===== src/rtl/enc164_pkg.sv =====
// Shared constants and helpers for the enc164 request encoder.
package enc164_pkg;

  localparam int unsigned N_DEF     = 16;
  localparam int unsigned IDX_W_DEF = 4;

  function automatic logic [N_DEF-1:0] onehot(input logic [IDX_W_DEF-1:0] idx);
    logic [N_DEF-1:0] m;
    m      = '0;
    m[idx] = 1'b1;
    return m;
  endfunction

endpackage


===== src/rtl/enc164_pend_if.sv =====
// Request capture and index output bundle for enc164_pend.
interface enc164_pend_if
  import enc164_pkg::*;
#(
  parameter int unsigned N = N_DEF
) ();

  localparam int unsigned IDX_W = $clog2(N);

  logic             en;
  logic [N-1:0]     req;
  logic             out_valid;
  logic             out_ready;
  logic [IDX_W-1:0] out_idx;
  logic [N-1:0]     pending;

  modport master (
    output en, req, out_ready,
    input  out_valid, out_idx, pending
  );

  modport slave (
    input  en, req, out_ready,
    output out_valid, out_idx, pending
  );

endinterface


===== src/rtl/enc164_prio_sel.sv =====
// Combinational picker: first set bit of vec at or after base, wrapping N-1 -> 0.
module enc164_prio_sel
  import enc164_pkg::*;
#(
  parameter  int unsigned N     = N_DEF,
  localparam int unsigned IDX_W = $clog2(N)
) (
  input  logic [N-1:0]     vec,
  input  logic [IDX_W-1:0] base,
  output logic             any,
  output logic [IDX_W-1:0] idx
);

  logic [IDX_W-1:0] w_pos;

  always_comb begin
    any   = 1'b0;
    idx   = '0;
    w_pos = '0;
    for (int unsigned i = 0; i < N; i++) begin
      // IDX_W-bit add wraps naturally because N is a power of two
      w_pos = base + IDX_W'(i);
      if (!any && vec[w_pos]) begin
        any = 1'b1;
        idx = w_pos;
      end
    end
  end

endmodule


===== src/rtl/enc164_pend.sv =====
// Registered 16-to-4 pending-request encoder with valid/ready output stage.
// Define ENC164_ROUND_ROBIN_EN for rotating priority; default is lowest-index-first.
module enc164_pend
  import enc164_pkg::*;
#(
  parameter int unsigned N = N_DEF
) (
  input logic         clk,
  input logic         rst,
  enc164_pend_if.slave bus
);

  localparam int unsigned IDX_W = $clog2(N);

  logic [N-1:0]     r_pending;
  logic             r_valid;
  logic [IDX_W-1:0] r_idx;

  logic             w_free;
  logic             w_any;
  logic             w_load;
  logic [IDX_W-1:0] w_sel;
  logic [IDX_W-1:0] w_base;
  logic [N-1:0]     w_mask;
  logic [N-1:0]     w_clr;
  logic [N-1:0]     w_set;

`ifdef ENC164_ROUND_ROBIN_EN
  logic [IDX_W-1:0] r_ptr;

  always_ff @(posedge clk or posedge rst) begin
    if (rst) begin
      r_ptr <= '0;
    end else if (w_load) begin
      r_ptr <= w_sel + IDX_W'(1);
    end
  end

  assign w_base = r_ptr;
`else
  assign w_base = '0;
`endif

  enc164_prio_sel #(
    .N (N)
  ) u_sel (
    .vec  (r_pending),
    .base (w_base),
    .any  (w_any),
    .idx  (w_sel)
  );

  if (N == N_DEF) begin : g_pkg_mask
    assign w_mask = onehot(IDX_W_DEF'(w_sel));
  end else begin : g_shift_mask
    assign w_mask = N'(1) << w_sel;
  end

  assign w_free = !r_valid || bus.out_ready;
  assign w_load = w_free && w_any;
  assign w_clr  = w_load ? w_mask : '0;
  assign w_set  = bus.en ? bus.req : '0;

  // Set is OR'd after clear so a re-request on the granted bit keeps it pending
  always_ff @(posedge clk or posedge rst) begin
    if (rst) begin
      r_pending <= '0;
      r_valid   <= 1'b0;
      r_idx     <= '0;
    end else begin
      r_pending <= (r_pending & ~w_clr) | w_set;
      if (w_free) begin
        r_valid <= w_any;
        if (w_any) begin
          r_idx <= w_sel;
        end
      end
    end
  end

  assign bus.out_valid = r_valid;
  assign bus.out_idx   = r_idx;
  assign bus.pending   = r_pending;

endmodule

===== src/flat_wrapper.sv =====
// flat-port wrapper written by rule: the top's interface ports become plain ports
module enc164_pend_flat import enc164_pkg::*;
#(
  parameter int unsigned N = N_DEF
)
  (clk, rst, bus_en, bus_req, bus_out_ready, bus_out_valid, bus_out_idx, bus_pending);
  enc164_pend_if #(.N(N)) bus_i ();
  input logic clk;
  input logic rst;
  input wire logic [$bits(bus_i.en)-1:0] bus_en;
  input wire logic [$bits(bus_i.req)-1:0] bus_req;
  input wire logic [$bits(bus_i.out_ready)-1:0] bus_out_ready;
  output wire logic [$bits(bus_i.out_valid)-1:0] bus_out_valid;
  output wire logic [$bits(bus_i.out_idx)-1:0] bus_out_idx;
  output wire logic [$bits(bus_i.pending)-1:0] bus_pending;
  assign bus_i.en = bus_en;
  assign bus_i.req = bus_req;
  assign bus_i.out_ready = bus_out_ready;
  assign bus_out_valid = bus_i.out_valid;
  assign bus_out_idx = bus_i.out_idx;
  assign bus_pending = bus_i.pending;
  enc164_pend #(.N(N)) u_core (.clk(clk), .rst(rst), .bus(bus_i));
endmodule

===== config.mk =====
export PLATFORM = asap7
export DESIGN_NAME = enc164_pend_flat
export DESIGN_NICKNAME = d
export VERILOG_FILES = /design/src/rtl/enc164_pkg.sv /design/src/rtl/enc164_pend_if.sv /design/src/rtl/enc164_prio_sel.sv /design/src/rtl/enc164_pend.sv /design/src/flat_wrapper.sv
export SDC_FILE = /design/constraint.sdc
export NUM_CORES = 1
export LEC_CHECK = 0
export BUFFER_PORTS_ARGS = -buffer_cell BUFx2_ASAP7_75t_R
export CORE_MARGIN = 1.2
export CORE_UTILIZATION = 56
export CORNER = TC
export DETAILED_ROUTE_END_ITERATION = 16
export GPL_TIMING_DRIVEN = 0
export PLACE_DENSITY = 0.91
export SLEW_MARGIN = 10
export SYNTH_ARGS = -nofsm -noshare
export SYNTH_HDL_FRONTEND = slang
export SYNTH_SLANG_ARGS = --single-unit

===== constraint.sdc =====
# times in ps, capacitances in fF
create_clock -name clk -period 500 [get_ports clk]
set_input_delay 75 -clock clk [delete_from_list [all_inputs] [get_ports clk]]
set_output_delay 75 -clock clk [all_outputs]
set_load 1 [all_outputs]

===== asap7_excerpts/config.mk =====
# From asap7/config.mk (excerpt)
# The design's config.mk overrides what is set with ?=.
export DONT_USE_CELLS          = *x1p*_ASAP7* *xp*_ASAP7*
export DONT_USE_CELLS          += SDF* ICG*
export IO_PLACER_H             ?= M4
export IO_PLACER_V             ?= M5
export PLACE_DENSITY ?= 0.60
export MIN_ROUTING_LAYER       ?= M2
export MIN_CLK_ROUTING_LAYER   ?= M4
export MAX_ROUTING_LAYER       ?= M7

===== asap7_excerpts/tech.lef =====
# From asap7/lef/asap7_tech_1x_201209.lef (excerpt)
LAYER M2
  TYPE ROUTING ;
  DIRECTION HORIZONTAL ;
  WIDTH 0.018 ;
  PITCH 0.045 0.036 ;
END M2
LAYER M3
  TYPE ROUTING ;
  DIRECTION VERTICAL ;
  PITCH 0.036 ;
  WIDTH 0.018 ;
END M3
LAYER M4
  TYPE ROUTING ;
  DIRECTION HORIZONTAL ;
  PITCH 0.048 ;
  WIDTH 0.024 ;
END M4
LAYER M5
  TYPE ROUTING ;
  DIRECTION VERTICAL ;
  PITCH 0.048 ;
  WIDTH 0.024 ;
END M5
LAYER M6
  TYPE ROUTING ;
  DIRECTION HORIZONTAL ;
  PITCH 0.064 ;
  WIDTH 0.032 ;
END M6
LAYER M7
  TYPE ROUTING ;
  DIRECTION VERTICAL ;
  PITCH 0.064 ;
  WIDTH 0.032 ;
  TYPE ROUTING ;
  DIRECTION VERTICAL ;
END M7
# From asap7/lef/asap7sc7p5t_28_R_1x_220121a.lef (excerpt)
SITE asap7sc7p5t
  CLASS CORE ;
  SIZE 0.054 BY 0.270 ;
END asap7sc7p5t

===== asap7_excerpts/setRC.tcl =====
# From asap7/setRC.tcl (excerpt)
# kohm/um and fF/um, for estimates until the routed wires are extracted.
set_layer_rc -layer M2 -resistance 4.62311E-02 -capacitance 1.84542E-01
set_layer_rc -layer M3 -resistance 3.63251E-02 -capacitance 1.53955E-01
set_layer_rc -layer M4 -resistance 2.03083E-02 -capacitance 1.89434E-01
set_layer_rc -layer M5 -resistance 1.93005E-02 -capacitance 1.71593E-01
set_layer_rc -layer M6 -resistance 1.18619E-02 -capacitance 1.76146E-01
set_layer_rc -layer M7 -resistance 1.25311E-02 -capacitance 1.47030E-01
set_wire_rc -signal -resistance 3.23151E-02 -capacitance 1.73323E-01
set_wire_rc -clock -resistance 5.13971E-02 -capacitance 1.44549E-01

===== asap7_excerpts/cells.lib =====
/* Excerpt of the cell library that the flow read, with its values unchanged. Cells: for some kinds
   of gate, the type with the most instances after synthesis (run 1). It also covers part of the
   worst setup path after synthesis (run 1). Some of that path's arcs have their delay table, in
   full. Where several tables fit an arc's edges, the slowest sets its delay; tables that set no
   delay on this path are left out. All files have the units and conditions of the first. Everything
   else is left out. */
/* asap7/lib/NLDM/asap7sc7p5t_AO_RVT_TT_nldm_211120.lib.gz */
library (asap7sc7p5t_AO_RVT_TT_nldm_211120) {
  delay_model : table_lookup;
  capacitive_load_unit (1,ff);
  leakage_power_unit : "1pW";
  time_unit : "1ps";
  voltage_unit : "1V";
  nom_temperature : 25;
  nom_voltage : 0.7;
  operating_conditions (PVT_0P7V_25C) {
    process : 1;
    temperature : 25;
    voltage : 0.7;
  }
  lu_table_template (delay_template_7x7_x1) {
    variable_1 : input_net_transition;
    variable_2 : total_output_net_capacitance;
  }
  cell (AO21x1_ASAP7_75t_R) {
    area : 0.08748;
    leakage_power () {
      value : 121.333;
    }
    pin (Y) {
      direction : output;
      function : "(A1 * A2) + (B)";
    }
    pin (A1) {
      direction : input;
      capacitance : 0.556025;
    }
    pin (A2) {
      direction : input;
      capacitance : 0.57002;
    }
    pin (B) {
      direction : input;
      capacitance : 0.570737;
    }
  }
  cell (AO221x2_ASAP7_75t_R) {
    area : 0.16038;
    pin (Y) {
      direction : output;
      function : "(A1 * A2) + (B1 * B2) + (C)";
      timing () {
        related_pin : "B1";
        timing_sense : positive_unate;
        timing_type : combinational;
        when : "(A1 * !A2 * B2 * !C)";
        cell_rise (delay_template_7x7_x1) {
          index_1 ("5, 10, 20, 40, 80, 160, 320");
          index_2 ("1.44, 2.88, 5.76, 11.52, 23.04, 46.08, 92.16");
          values ( \
            "28.1523, 32.3998, 39.4245, 51.7271, 74.9323, 120.628, 211.739", \
            "29.5962, 33.8401, 40.8627, 53.1682, 76.3734, 122.075, 213.186", \
            "32.763, 36.996, 44.0102, 56.3197, 79.5305, 125.229, 216.347", \
            "39.0174, 43.2455, 50.4293, 62.5632, 85.9439, 131.525, 222.746", \
            "48.6097, 53.001, 60.1905, 72.6573, 95.9375, 141.649, 232.792", \
            "61.7116, 66.423, 73.8142, 86.4385, 109.838, 155.832, 246.913", \
            "79.1925, 84.6072, 92.5517, 105.502, 128.947, 174.677, 266.254" \
          );
        }
      }
    }
    pin (A1) {
      direction : input;
      capacitance : 0.47135;
    }
    pin (A2) {
      direction : input;
      capacitance : 0.437134;
    }
    pin (B1) {
      direction : input;
      capacitance : 0.517559;
    }
    pin (B2) {
      direction : input;
      capacitance : 0.484716;
    }
    pin (C) {
      direction : input;
      capacitance : 0.481283;
    }
  }
}
/* asap7/lib/NLDM/asap7sc7p5t_INVBUF_RVT_TT_nldm_220122.lib.gz */
library (asap7sc7p5t_INVBUF_RVT_TT_nldm_211120) {
  cell (INVx1_ASAP7_75t_R) {
    area : 0.04374;
    leakage_power () {
      value : 51.1588;
    }
    pin (Y) {
      direction : output;
      function : "!A";
    }
    pin (A) {
      direction : input;
      capacitance : 0.619928;
    }
  }
}
/* asap7/lib/NLDM/asap7sc7p5t_OA_RVT_TT_nldm_211120.lib.gz */
library (asap7sc7p5t_OA_RVT_TT_nldm_211120) {
  lu_table_template (delay_template_7x7_x1) {
    variable_1 : input_net_transition;
    variable_2 : total_output_net_capacitance;
  }
  cell (OA21x2_ASAP7_75t_R) {
    area : 0.10206;
    pin (Y) {
      direction : output;
      function : "(A1 * B) + (A2 * B)";
      timing () {
        related_pin : "B";
        timing_sense : positive_unate;
        timing_type : combinational;
        when : "(A1 * !A2)";
        cell_rise (delay_template_7x7_x1) {
          index_1 ("5, 10, 20, 40, 80, 160, 320");
          index_2 ("1.44, 2.88, 5.76, 11.52, 23.04, 46.08, 92.16");
          values ( \
            "21.7928, 25.4705, 31.8497, 43.6419, 66.6094, 112.272, 203.448", \
            "22.9436, 26.6196, 33.0126, 44.8115, 67.7867, 113.45, 204.626", \
            "25.2324, 28.9025, 35.2839, 47.0827, 70.0692, 115.737, 206.917", \
            "29.2952, 33.0099, 39.4472, 51.2875, 74.2873, 119.955, 211.137", \
            "35.3927, 39.2085, 45.718, 57.6294, 80.7269, 126.425, 217.599", \
            "43.9124, 47.909, 54.5765, 66.5786, 89.7647, 135.739, 226.766", \
            "55.1543, 59.5648, 66.5564, 78.8002, 101.9, 147.681, 239.123" \
          );
        }
      }
    }
    pin (A1) {
      direction : input;
      capacitance : 0.554684;
    }
    pin (A2) {
      direction : input;
      capacitance : 0.584891;
    }
    pin (B) {
      direction : input;
      capacitance : 0.572654;
    }
  }
}
/* asap7/lib/NLDM/asap7sc7p5t_SEQ_RVT_TT_nldm_220123.lib */
library (asap7sc7p5t_SEQ_RVT_TT_nldm_220123) {
  cell (DFFASRHQNx1_ASAP7_75t_R) {
    area : 0.37908;
    leakage_power () {
      value : 288.555;
    }
    pin (QN) {
      direction : output;
      function : "IQN";
    }
    pin (CLK) {
      direction : input;
      capacitance : 0.462899;
    }
    pin (D) {
      direction : input;
      capacitance : 0.561679;
    }
    pin (RESETN) {
      direction : input;
      capacitance : 0.73979;
    }
    pin (SETN) {
      direction : input;
      capacitance : 1.07945;
    }
    ff (IQN,IQNN) {
      clear : "!SETN";
      clocked_on : "CLK";
      next_state : "!D";
      preset : "!RESETN";
    }
  }
}
/* asap7/lib/NLDM/asap7sc7p5t_SIMPLE_RVT_TT_nldm_211120.lib.gz */
library (asap7sc7p5t_SIMPLE_RVT_TT_nldm_211120) {
  cell (NOR2x1_ASAP7_75t_R) {
    area : 0.08748;
    leakage_power () {
      value : 82.0628;
    }
    pin (Y) {
      direction : output;
      function : "(!A * !B)";
    }
    pin (A) {
      direction : input;
      capacitance : 1.00136;
    }
    pin (B) {
      direction : input;
      capacitance : 1.01718;
    }
  }
}

# [Use of the excerpt's cells after synthesis (run 1)]
[synth_cell_usage] lib_cell="INVx1" count=24 total_area_um2=1.050
[synth_cell_usage] lib_cell="DFFASRHQNx1" count=21 total_area_um2=7.961
[synth_cell_usage] lib_cell="AO21x1" count=15 total_area_um2=1.312
[synth_cell_usage] lib_cell="NOR2x1" count=11 total_area_um2=0.962
[synth_cell_usage] lib_cell="OA21x2" count=10 total_area_um2=1.021
[synth_cell_usage] lib_cell="AO221x2" count=2 total_area_um2=0.321
[synth_cell_usage] lib_cell="types not in the excerpt (20)" count=50 total_area_um2=5.205
[synth_cell_usage] lib_cell="total" count=133 total_area_um2=17.831

# [Slew, load and delay along the worst setup path after synthesis (run 1)]
# No wires, ideal clock.
[synth_path_start] path_kind="reg-to-reg" launch_clk_at_ps=0.0
[synth_arcs] lib_cell="DFFASRHQNx1" arc="CLK->QN" edges="rise->rise" input_transition_ps=0.0 fanout=4 output_load_fF=2.72 arc_delay_ps=62.3 out_arrival_ps=62.3
[synth_arcs] lib_cell="AND4x2" arc="B->Y" edges="rise->rise" input_transition_ps=37.9 fanout=7 output_load_fF=4.21 arc_delay_ps=50.1 out_arrival_ps=112.4
[synth_arcs] lib_cell="AND4x1" arc="C->Y" edges="rise->rise" input_transition_ps=29.3 fanout=1 output_load_fF=1.20 arc_delay_ps=36.3 out_arrival_ps=148.7
[synth_arcs] lib_cell="BUFx6f" arc="A->Y" edges="rise->rise" input_transition_ps=19.5 fanout=8 output_load_fF=6.02 arc_delay_ps=22.2 out_arrival_ps=170.9
[synth_arcs] lib_cell="OA21x2" arc="B->Y" edges="rise->rise" input_transition_ps=13.3 fanout=1 output_load_fF=0.54 arc_delay_ps=21.4 out_arrival_ps=192.3
[synth_arcs] lib_cell="OR3x1" arc="B->Y" edges="rise->rise" input_transition_ps=8.5 fanout=3 output_load_fF=1.66 arc_delay_ps=19.0 out_arrival_ps=211.3
[synth_arcs] lib_cell="OR3x1" arc="C->Y" edges="rise->rise" input_transition_ps=17.9 fanout=2 output_load_fF=1.09 arc_delay_ps=20.1 out_arrival_ps=231.3
[synth_arcs] lib_cell="AO221x2" arc="B1->Y" edges="rise->rise" input_transition_ps=13.1 fanout=1 output_load_fF=0.56 arc_delay_ps=28.0 out_arrival_ps=259.3
[synth_path_end] t_arrival_ps=259.3 t_required_ps=479.5 path_slack_ps=220.2

==> impl_metrics.tcl, run 1 <==
set metrics [dict create \
    worst_ep_arrival_time_ps 335 \
    min_path_type "input port to flop" \
    preCtsSetupSlack_ps 204 \
    vias_per_cell 6.17 \
    cts.clk_slew.worst_paths_ps 34 \
    die_w_um 8.04 \
    synthFlopType "DFFASRHQNx1" \
    cap_viol_max_count 0 \
    cp_top_family "simple AND/OR/NAND/NOR gates" \
    grt_overflow 0 \
    wl_per_cell_um 1.52 \
    drc 0 \
    cts_inserted_buffers 3 \
    dp_cells 233 \
    post_cts_resized 0 \
    cp-end-kind "flop" \
    clock_latency_ps 46 \
    cts-root-buf "BUFx2" \
    status "finished clean" \
    fin_area_um2 23.1 \
    fin_worst_skew_ps 4.23 \
    slew_violations 0 \
    cts_setup_buffers 0 \
    ys_ff_latch 21 \
    ioPinCount 41 \
    die_height_um 8.04 \
    async_flop_share_pct 100 \
    seq_area_um2 7.96 \
    power_density_nw_per_um2 4220 \
    relSlewSlack_pct 45.9 \
    fillers 160 \
    setup_viol 0 \
    multi_input_area_um2 8.18 \
    final_cells 237 \
    hold_viol 0 \
    wirelength_um 360 \
    p_leak_nw 18.6 \
    drtAntennaViolNets 0 \
    track_usage_pct 6.91 \
    cp.required_ps 534 \
    cpPeakStageDelay_ps 75 \
    grt_pass1_wl_um 601 \
    hold_slack_ps 41.6 \
    fin_nets 218 \
    drive_gt1_share_pct 37.1 \
    ir_drop_uv 2720 \
    firstDrtPassIters 3 \
    synth_common_cells "24 x INVx1, 21 x DFFASRHQNx1, 15 x AO21x1, 11 x NOR2x1, 10 x OA21x2" \
    crit_buf_inv 1 \
    min_period_over_period_pct 60.1 \
    cts_max_path_buffers 2 \
    cp_max_fo 8 \
    gp_congestion 0.479 \
    r2r_slack_ps 199 \
    post_dp_cell_area_um2 22.8 \
    setup_tns_ps 0 \
    path_cells "AND4x2 -> AND4x1 -> BUFx6f -> OA21x2 -> AO21x1 -> OR3x1 -> AO221x2" \
    period_needed_ps 301 \
    synth.most_common_cell "INVx1" \
    drt_first_iter_violations 12 \
    seq_area_frac_synth_pct 44.6 \
    fin_total_pwr_uw 97.3 \
    max_slew.worst_pin.slew_ps 173 \
    synth_cell_types 26 \
    crit_type "flop to flop" \
    grt_pass1_vias 1372 \
    cts_sinks 21 \
    ys.warnings.count 1 \
    core_um2 30.0 \
    h-tree-depth 1 \
    fmax_mhz 3330 \
    cp_slowest_cell "DFFASRHQNx1" \
    netlist.area_leader.share_pct 44.6 \
    area.growth.synth_to_final_pct 29.4 \
    fin_util_pct 76.8 \
    initial_core_util_pct 59.4 \
    io_buffers 40 \
    syn_area_per_cell_um2 0.134 \
    cts_tree "done" \
    row_count 20 \
    finalWorstSetupSlack_ps 199 \
    ctsHoldBuffers 0 \
    dp_hpwl_um 292 \
    synthTopCellsByArea "DFFASRHQNx1 45%, AO21x1 7.4%, INVx1 5.9%" \
    start_kind "flop" \
    grt_max_degree 22 \
    netlist_area_um2 17.8 \
    vias 1463 \
    synth_area_leader_cell "DFFASRHQNx1" \
    die-area_um2 64.7 \
    syn_inst 133 \
    num_antenna_cells 0 \
    grt_setup_unrepaired "no" \
]
-- state kept, by name, indices dropped and copies added, names as in the netlist --
register and flops:
u_core.bus.out_valid 1, u_core.bus.pending 16, u_core.bus.out_idx 4
-- layout by cell type, fill, tap and decap left out --
| cell type | n |
|---|---|
| BUFx3 | 1 |
| AND4x2 | 3 |
| AND3x1 | 7 |
| AO21x2 | 2 |
| OR4x1 | 1 |
| AND2x4 | 1 |
| BUFx6f | 3 |
| BUFx2 | 45 |
| AND5x1 | 2 |
| AND2x2 | 2 |
| AO21x1 | 15 |
| OR3x1 | 4 |
| AO221x2 | 2 |
| AND3x2 | 1 |
| NOR2x1 | 11 |
| TIEHIx1 | 21 |
| AND4x1 | 4 |
| NAND2x1 | 7 |
| OAI21x1 | 1 |
| INVx1 | 24 |
| OA211x2 | 1 |
| AO22x1 | 3 |
| AOI21x1 | 3 |
| DFFASRHQNx1 | 21 |
| AO22x2 | 2 |
| OA21x2 | 10 |
-- final cells by class --
cell class                 count  share of cell area [%]
tie                           21                    3.98
tap                           40                    5.05
clock buffer                   4                    1.26
inverter                      24                    4.55
timing repair buffer          40                    12.6
buffer                         5                    2.59
sequential                    21                    34.5
multi-input combinational     82                    35.4
-- path summary, 6_finish.rpt --
check | to | from | cells after the start
max in group asynchronous | u_core.bus.pending[10] | rst | 2
min reg2reg | u_core.bus.out_idx[3] | u_core.bus.out_idx[3] | 2
min in group asynchronous | u_core.bus.pending[12] | rst | 2
max reg2reg | u_core.bus.pending[4] | u_core.bus.pending[0] | 7
min | u_core.bus.pending[1] | bus_req[1] | 2
max | u_core.bus.pending[4] | u_core.bus.pending[0] | 7
-- layer usage --
layer  wire, µm  vias to the layer above  global-route usage, %  share of wire, %
M5           21                        0                   2.67               5.8
M3          185                      106                   14.9                51
M4           38                       28                   2.36                11
M1            -                      558                      -                 -
M6            0                        0                      0                 0
M2          115                      771                   13.7                32
M7            0                        -                      0                 0
-- power breakdown --
group          switching, mW  total [mW]  internal (mW)  leakage (nW)
logic                 0.0125      0.0257         0.0132          14.2
clock network         0.0142      0.0224        0.00818         0.273
registers            0.00278      0.0492         0.0464          4.14
total                 0.0295      0.0973         0.0678          18.6
-- logic make-up (layout without fill, tap and decap cells) --
| group | count (synthesis) | in the layout | synth area share, % |
|---|---|---|---|
| and+or+nand+nor | 43 | 43 | 22.7 |
| buffers and inverters | 29 | 73 | 9.24 |
| DFF | 21 | 21 | 44.6 |
| AOI/OAI and AO/OA | 39 | 39 | 23.1 |
| other | 1 | 21 | 0.245 |
Note: power is estimated with default switching activity, not from simulation.
==> inputs of run 2 (changes only) <==
ABC_AREA = 1   (was default)
CORE_UTILIZATION = 53   (was 56)
PLACE_DENSITY = 0.86   (was 0.91)
clock period = 310 ps   (was 500 ps; I/O delays follow)
==> run 2 against run 1 <==
Critical path depth increased by 3. Wire length increased by 19%. Global-route usage increased by 0.42 points. Core utilization is 1.9 points higher. Combinational power rose by 130%. Largest power group unchanged. Critical endpoint is now u_core.bus.pending[6]. Sequential share of layout area shrank 4.7 points. Critical path type unchanged. Fmax down 1.2%. Cell area grew 16%. Clock skew grew 0.26 ps. Sequential power grew 63%. Highest routed layer unchanged. Hold slack got worse by 32 ps. Via count grew 5.1%.
==> impl_metrics.tcl, run 2 <==
set metrics [dict create \
    die-area_um2 71.4 \
    netlist.area_leader.share_pct 41.0 \
    clock_latency_ps 48 \
    die_height_um 8.45 \
    ir_drop_uv 2340 \
    track_usage_pct 7.33 \
    synth_compound_area_share_pct 20.7 \
    start_kind "flop" \
    crit_type "flop to flop" \
    cp-end-kind "flop" \
    status "finished clean" \
    mostFrequentLayoutCells "44 x BUFx2, 22 x INVx1, 21 x DFFASRHQNx1, 21 x TIEHIx1, 16 x AO21x1" \
    slew_violations 0 \
    firstDrtPassIters 2 \
    grt_overflow 0 \
    cts_inserted_buffers 3 \
    finalWorstSetupSlack_ps 5.77 \
    min_period_over_period_pct 98.1 \
    path_cells "NAND2x2 -> NOR2x2 -> BUFx6f -> NAND3x2 -> NOR3x2 -> AOI21x1 -> INVx3 -> BUFx6f -> OR3x1 -> AO22x2" \
    multi_input_area_um2 10.0 \
    synth_fa_ha_area_share_pct 0 \
    max_slew.worst_pin.slew_ps 175 \
    synth_cell_types 27 \
    largest_reg_flops 16 \
    drt_first_iter_violations 22 \
    grt_pass1_vias 1478 \
    clock_power_share_pct 25.6 \
    synth_area_leader_cell "DFFASRHQNx1" \
    syn_area_per_cell_um2 0.138 \
    drtAntennaViolNets 0 \
    wl_m2_um 142 \
    synthTopCellsByArea "DFFASRHQNx1 41%, AO21x1 7.2%, NAND2x1 5.9%" \
    fin_nets 242 \
    ioPinCount 41 \
    cp_top_family "simple AND/OR/NAND/NOR gates" \
    gp_congestion 0.484 \
    p_leak_nw 22.4 \
    wl_m3_um 221 \
    power_density_nw_per_um2 7050 \
    synthSimpleGateAreaFrac_pct 29.3 \
    die_w_um 8.45 \
    final_cells 263 \
    h-tree-depth 1 \
    grt_max_degree 22 \
    cts_sinks 21 \
    synth_xor_area_share_pct 0 \
    cp_slowest_cell "DFFASRHQNx1" \
    relSlewSlack_pct 45.2 \
    fin_worst_skew_ps 4.49 \
    synth_common_cells "22 x INVx1, 21 x DFFASRHQNx1, 16 x AO21x1, 13 x NAND2x1, 11 x NOR2x1" \
    async_flop_share_pct 100 \
    dp_hpwl_um 308 \
    synthFlopType "DFFASRHQNx1" \
    cp.required_ps 359 \
    crit_buf_inv 3 \
    post_dp_cell_area_um2 24.3 \
    switching_power_uw 62.8 \
    worst_ep_arrival_time_ps 353 \
    area.growth.synth_to_final_pct 37.9 \
    cap_viol_max_count 0 \
    pwr-share-seq_pct 42.6 \
    preCtsSetupSlack_ps -21.0 \
    pwr-share-comb_pct 31.8 \
    io_buffers 39 \
    synth.most_common_cell "INVx1" \
    num_antenna_cells 0 \
    fin_area_um2 26.8 \
    cpPeakStageDelay_ps 82 \
    cts_tree "done" \
    final_common_cell "BUFx2" \
    ys_ff_latch 21 \
    row_count 21 \
    seq_area_um2 7.96 \
    cts.clk_slew.worst_paths_ps 38 \
    min_path_type "input port to flop" \
    fillers 150 \
    hold_slack_ps 9.73 \
    p_sw_share_pct 33.3 \
    seq_area_frac_synth_pct 41.0 \
    setup_viol 0 \
    cts_max_path_buffers 2 \
    fin_total_pwr_uw 189 \
    period_needed_ps 304 \
    wl_per_cell_um 1.63 \
    drc 0 \
    dp_cells 242 \
    hold_viol 0 \
    core_um2 34.0 \
    cp_max_fo 5 \
    wl_m4_um 40 \
    vias 1537 \
    drive_gt1_share_pct 43.4 \
    fmax_mhz 3290 \
    synth_comb_area_leader "simple AND/OR/NAND/NOR gates" \
    ys.warnings.count 1 \
    netlist_area_um2 19.4 \
    cts-root-buf "BUFx2" \
    vias_per_cell 5.84 \
    syn_inst 141 \
    crit_top_cell "BUFx6f" \
    p_int_uw 126 \
    grt_pass1_wl_um 658 \
    wirelength_um 429 \
    initial_core_util_pct 57.1 \
    grt_setup_unrepaired "yes" \
]
run 2: power groups by stage:
| stage | sequential, mW | clock [mW] | combinational (mW) |
|---|---|---|---|
| floorplan | 0.0841 | 0 | 0.0348 |
| global route | 0.0807 | 0.0509 | 0.0633 |
| finish | 0.0804 | 0.0484 | 0.0599 |
| CTS | 0.0802 | 0.0485 | 0.0547 |
| global placement | 0.0847 | 0 | 0.0474 |
| detailed placement | 0.0849 | 0 | 0.0479 |
run 2: path summary, 6_finish.rpt:
| check | cells after the start | slack, ps | to | from |
|---|---|---|---|---|
| min in group asynchronous | 2 | 35 | u_core.bus.pending[5] | rst |
| worst min-delay path | 3 | 10 | u_core.bus.pending[8] | bus_req[8] |
| max in group asynchronous | 2 | 241 | u_core.bus.pending[1] | rst |
| worst max-delay path | 10 | 6 | u_core.bus.pending[6] | u_core.bus.pending[3] |
| worst min register to register | 1 | 55 | u_core.bus.out_idx[2] | u_core.bus.out_idx[2] |
| worst max register to register | 10 | 6 | u_core.bus.pending[6] | u_core.bus.pending[3] |
run 2: repair_timing:
item,in CTS,in global routing
cloned,0,1
setup endpoints to repair,16,10
pin swaps,1,15
hold buffers,0,0
hold endpoints to repair,0,0
setup buffers,6,10
gates resized for setup,2,6
run 2: metrics by stage:
step                TNS [ps]  utilization, %
finish                     0            78.7
global route           -8.47            78.7
CTS                        0            74.8
detailed placement      -167            71.6
global placement        -140            71.6
floorplan                  0               -
run 2: cell families (layout without fill, tap and decap cells):
family | after synthesis | after routing
AND/OR/NAND/NOR | 48 | 48
other | 1 | 21
buffers and inverters | 32 | 92
flip-flops | 21 | 21
AO/OA/AOI/OAI | 39 | 39
run 2: metal layers:
layer,GRT usage [%],part of all wire [%]
M2,14.9,33
M3,15.2,52
M5,3.24,5.8
M6,0,0
M7,0,0
M4,2.62,9.3
run 2: layout make-up:
cell class | count | share of cell area (%)
clock buffers | 4 | 1.58
plain buffers | 3 | 1.09
multi-input cells | 87 | 37.4
repair buffers | 56 | 16.9
well taps | 42 | 4.58
tie cells | 21 | 3.43
flip-flops and latches | 21 | 29.8
inverters | 29 | 5.23
run 2: worst reg2reg max path: cells and delay by family, from the launching register on:
kind                   cells  stage delay [ps]
AND/OR/NAND/NOR            5              110
AO/OA/AOI/OAI              2               55
buffers and inverters      3               60
flip-flops                 1               82
==> inputs of run 3 (changes only) <==
BUFFER_PORTS_ARGS = -buffer_cell BUFx4_ASAP7_75t_R   (was -buffer_cell BUFx2_ASAP7_75t_R)
==> run 3 against run 2 <==
Via count is 1.6% lower. Non-clock buffer count is 1 higher. First-iteration DRC count is 36% lower. Register-to-register slack worse by 2 ps. Sequential power hardly changed. Wire length is 3.0% lower. Sequential share of layout area is 0.90 points lower. Fmax is 0.64% lower. Critical path type unchanged.
==> impl_metrics.tcl, run 3 (same netlist as run 2, synthesis figures left out) <==
set metrics [dict create \
    status "finished clean" \
    hold_viol 0 \
    initial_core_util_pct 57.1 \
    wirelength_um 416 \
    gp_congestion 0.484 \
    firstDrtPassIters 2 \
    drtAntennaViolNets 0 \
    start_kind "flop" \
    fin_nets 243 \
    h-tree-depth 1 \
    fin_area_um2 27.6 \
    cp_max_fo 10 \
    finalWorstSetupSlack_ps 3.80 \
    final_common_cell "BUFx4" \
    cts-root-buf "BUFx2" \
    grt_pass1_vias 1495 \
    core_um2 34.0 \
    worst_ep_arrival_time_ps 354 \
    grt_overflow 0 \
    cts_max_path_buffers 2 \
    row_count 21 \
    min_period_over_period_pct 98.8 \
    cap_viol_max_count 0 \
    setup_viol 0 \
    dp_hpwl_um 306 \
    drive_gt1_share_pct 42.8 \
    wl_per_cell_um 1.58 \
    ir_drop_uv 2050 \
    clock_latency_ps 47 \
    final_cells 264 \
    die-area_um2 71.4 \
    area.growth.synth_to_final_pct 42.1 \
    cp.required_ps 358 \
    drc 0 \
    track_usage_pct 7.32 \
    fmax_mhz 3270 \
    io_buffers 39 \
    grt_pass1_wl_um 650 \
    fin_worst_skew_ps 4.39 \
    relSlewSlack_pct 45.3 \
    vias_per_cell 5.73 \
    mostFrequentLayoutCells "39 x BUFx4, 22 x INVx1, 21 x DFFASRHQNx1, 21 x TIEHIx1, 17 x BUFx3" \
    cts_inserted_buffers 3 \
    crit_type "flop to flop" \
    preCtsSetupSlack_ps -22.1 \
    max_slew.worst_pin.slew_ps 175 \
    fillers 140 \
    cp-end-kind "flop" \
    ctsHoldBuffers 0 \
    min_path_type "input port to flop" \
    die_height_um 8.45 \
    fin_total_pwr_uw 182 \
    largest_reg_flops 16 \
    period_needed_ps 306 \
    p_leak_nw 25.0 \
    power_density_nw_per_um2 6610 \
    cts_tree "done" \
    vias 1512 \
    ioPinCount 41 \
    cts.clk_slew.worst_paths_ps 36 \
    cts_sinks 21 \
    num_antenna_cells 0 \
    post_dp_cell_area_um2 25.5 \
    setup_tns_ps 0 \
    dp_cells 242 \
    slew_violations 0 \
    drt_first_iter_violations 14 \
    die_w_um 8.45 \
    grt_max_degree 22 \
]
## run 3: path summary, 6_finish.rpt
| path | endpoint | cells past startpoint | from | slack (ps) |
|---|---|---|---|---|
| setup reg to reg | u_core.bus.pending[6] | 9 | u_core.bus.pending[0] | 4 |
| setup / recovery | u_core.bus.pending[6] | 9 | u_core.bus.pending[0] | 4 |
| hold reg to reg | u_core.bus.out_idx[2] | 1 | u_core.bus.out_idx[2] | 56 |
| min in group asynchronous | u_core.bus.out_idx[1] | 2 | rst | 45 |
| hold / removal | u_core.bus.pending[8] | 3 | bus_req[8] | 18 |
| max in group asynchronous | u_core.bus.pending[9] | 2 | rst | 235 |
## run 3: final cells by class
class,instances,area [µm²],area share (%)
Timing Repair Buffer,57,5.61,20.3
Tie cell,21,0.919,3.33
Buffer,3,0.292,1.06
Clock buffer,4,0.292,1.06
Inverter,29,1.40,5.07
Tap cell,42,1.22,4.44
Multi-Input combinational cell,87,9.89,35.8
Sequential cell,21,7.96,28.9
## run 3: what timing repair did
action,4_1_cts,5_1_grt
pin swaps,1,6
setup buffers,6,12
endpoints found under the setup margin,17,13
resized for setup,1,2
## run 3: critical path, cell delays in order, from the launching register on
cell         delay, ps
DFFASRHQNx1         79
NAND2x2             28
NOR2x2              23
NAND3x2             28
NOR3x2              20
AOI21x1             33
INVx3               14
BUFx6f              23
OR3x1               28
AO22x2              26
## run 3: power by group
group	switching, mW	internal, mW
registers	0.00546	0.0748
clock network	0.0239	0.0132
logic	0.0317	0.0334
## run 3: metal layers
| metal | vias up | wire [µm] | part of all wire, % | global-route usage, % |
|---|---|---|---|---|
| M2 | 804 | 139 | 33 | 14.5 |
| M4 | 31 | 40 | 9.6 | 2.62 |
| M7 | - | 0 | 0 | 0 |
| M3 | 91 | 211 | 51 | 15.4 |
| M1 | 586 | - | - | - |
| M6 | 0 | 0 | 0 | 0 |
| M5 | 0 | 24 | 5.8 | 3.42 |
## run 3: through the flow
stage	utilization, %	hold WS (ps)
floorplan	-	51.0
global placement	75.0	58.1
detailed placement	75.0	58.2
CTS	77.6	18.0
global route	81.2	15.2
finish	81.2	18.4
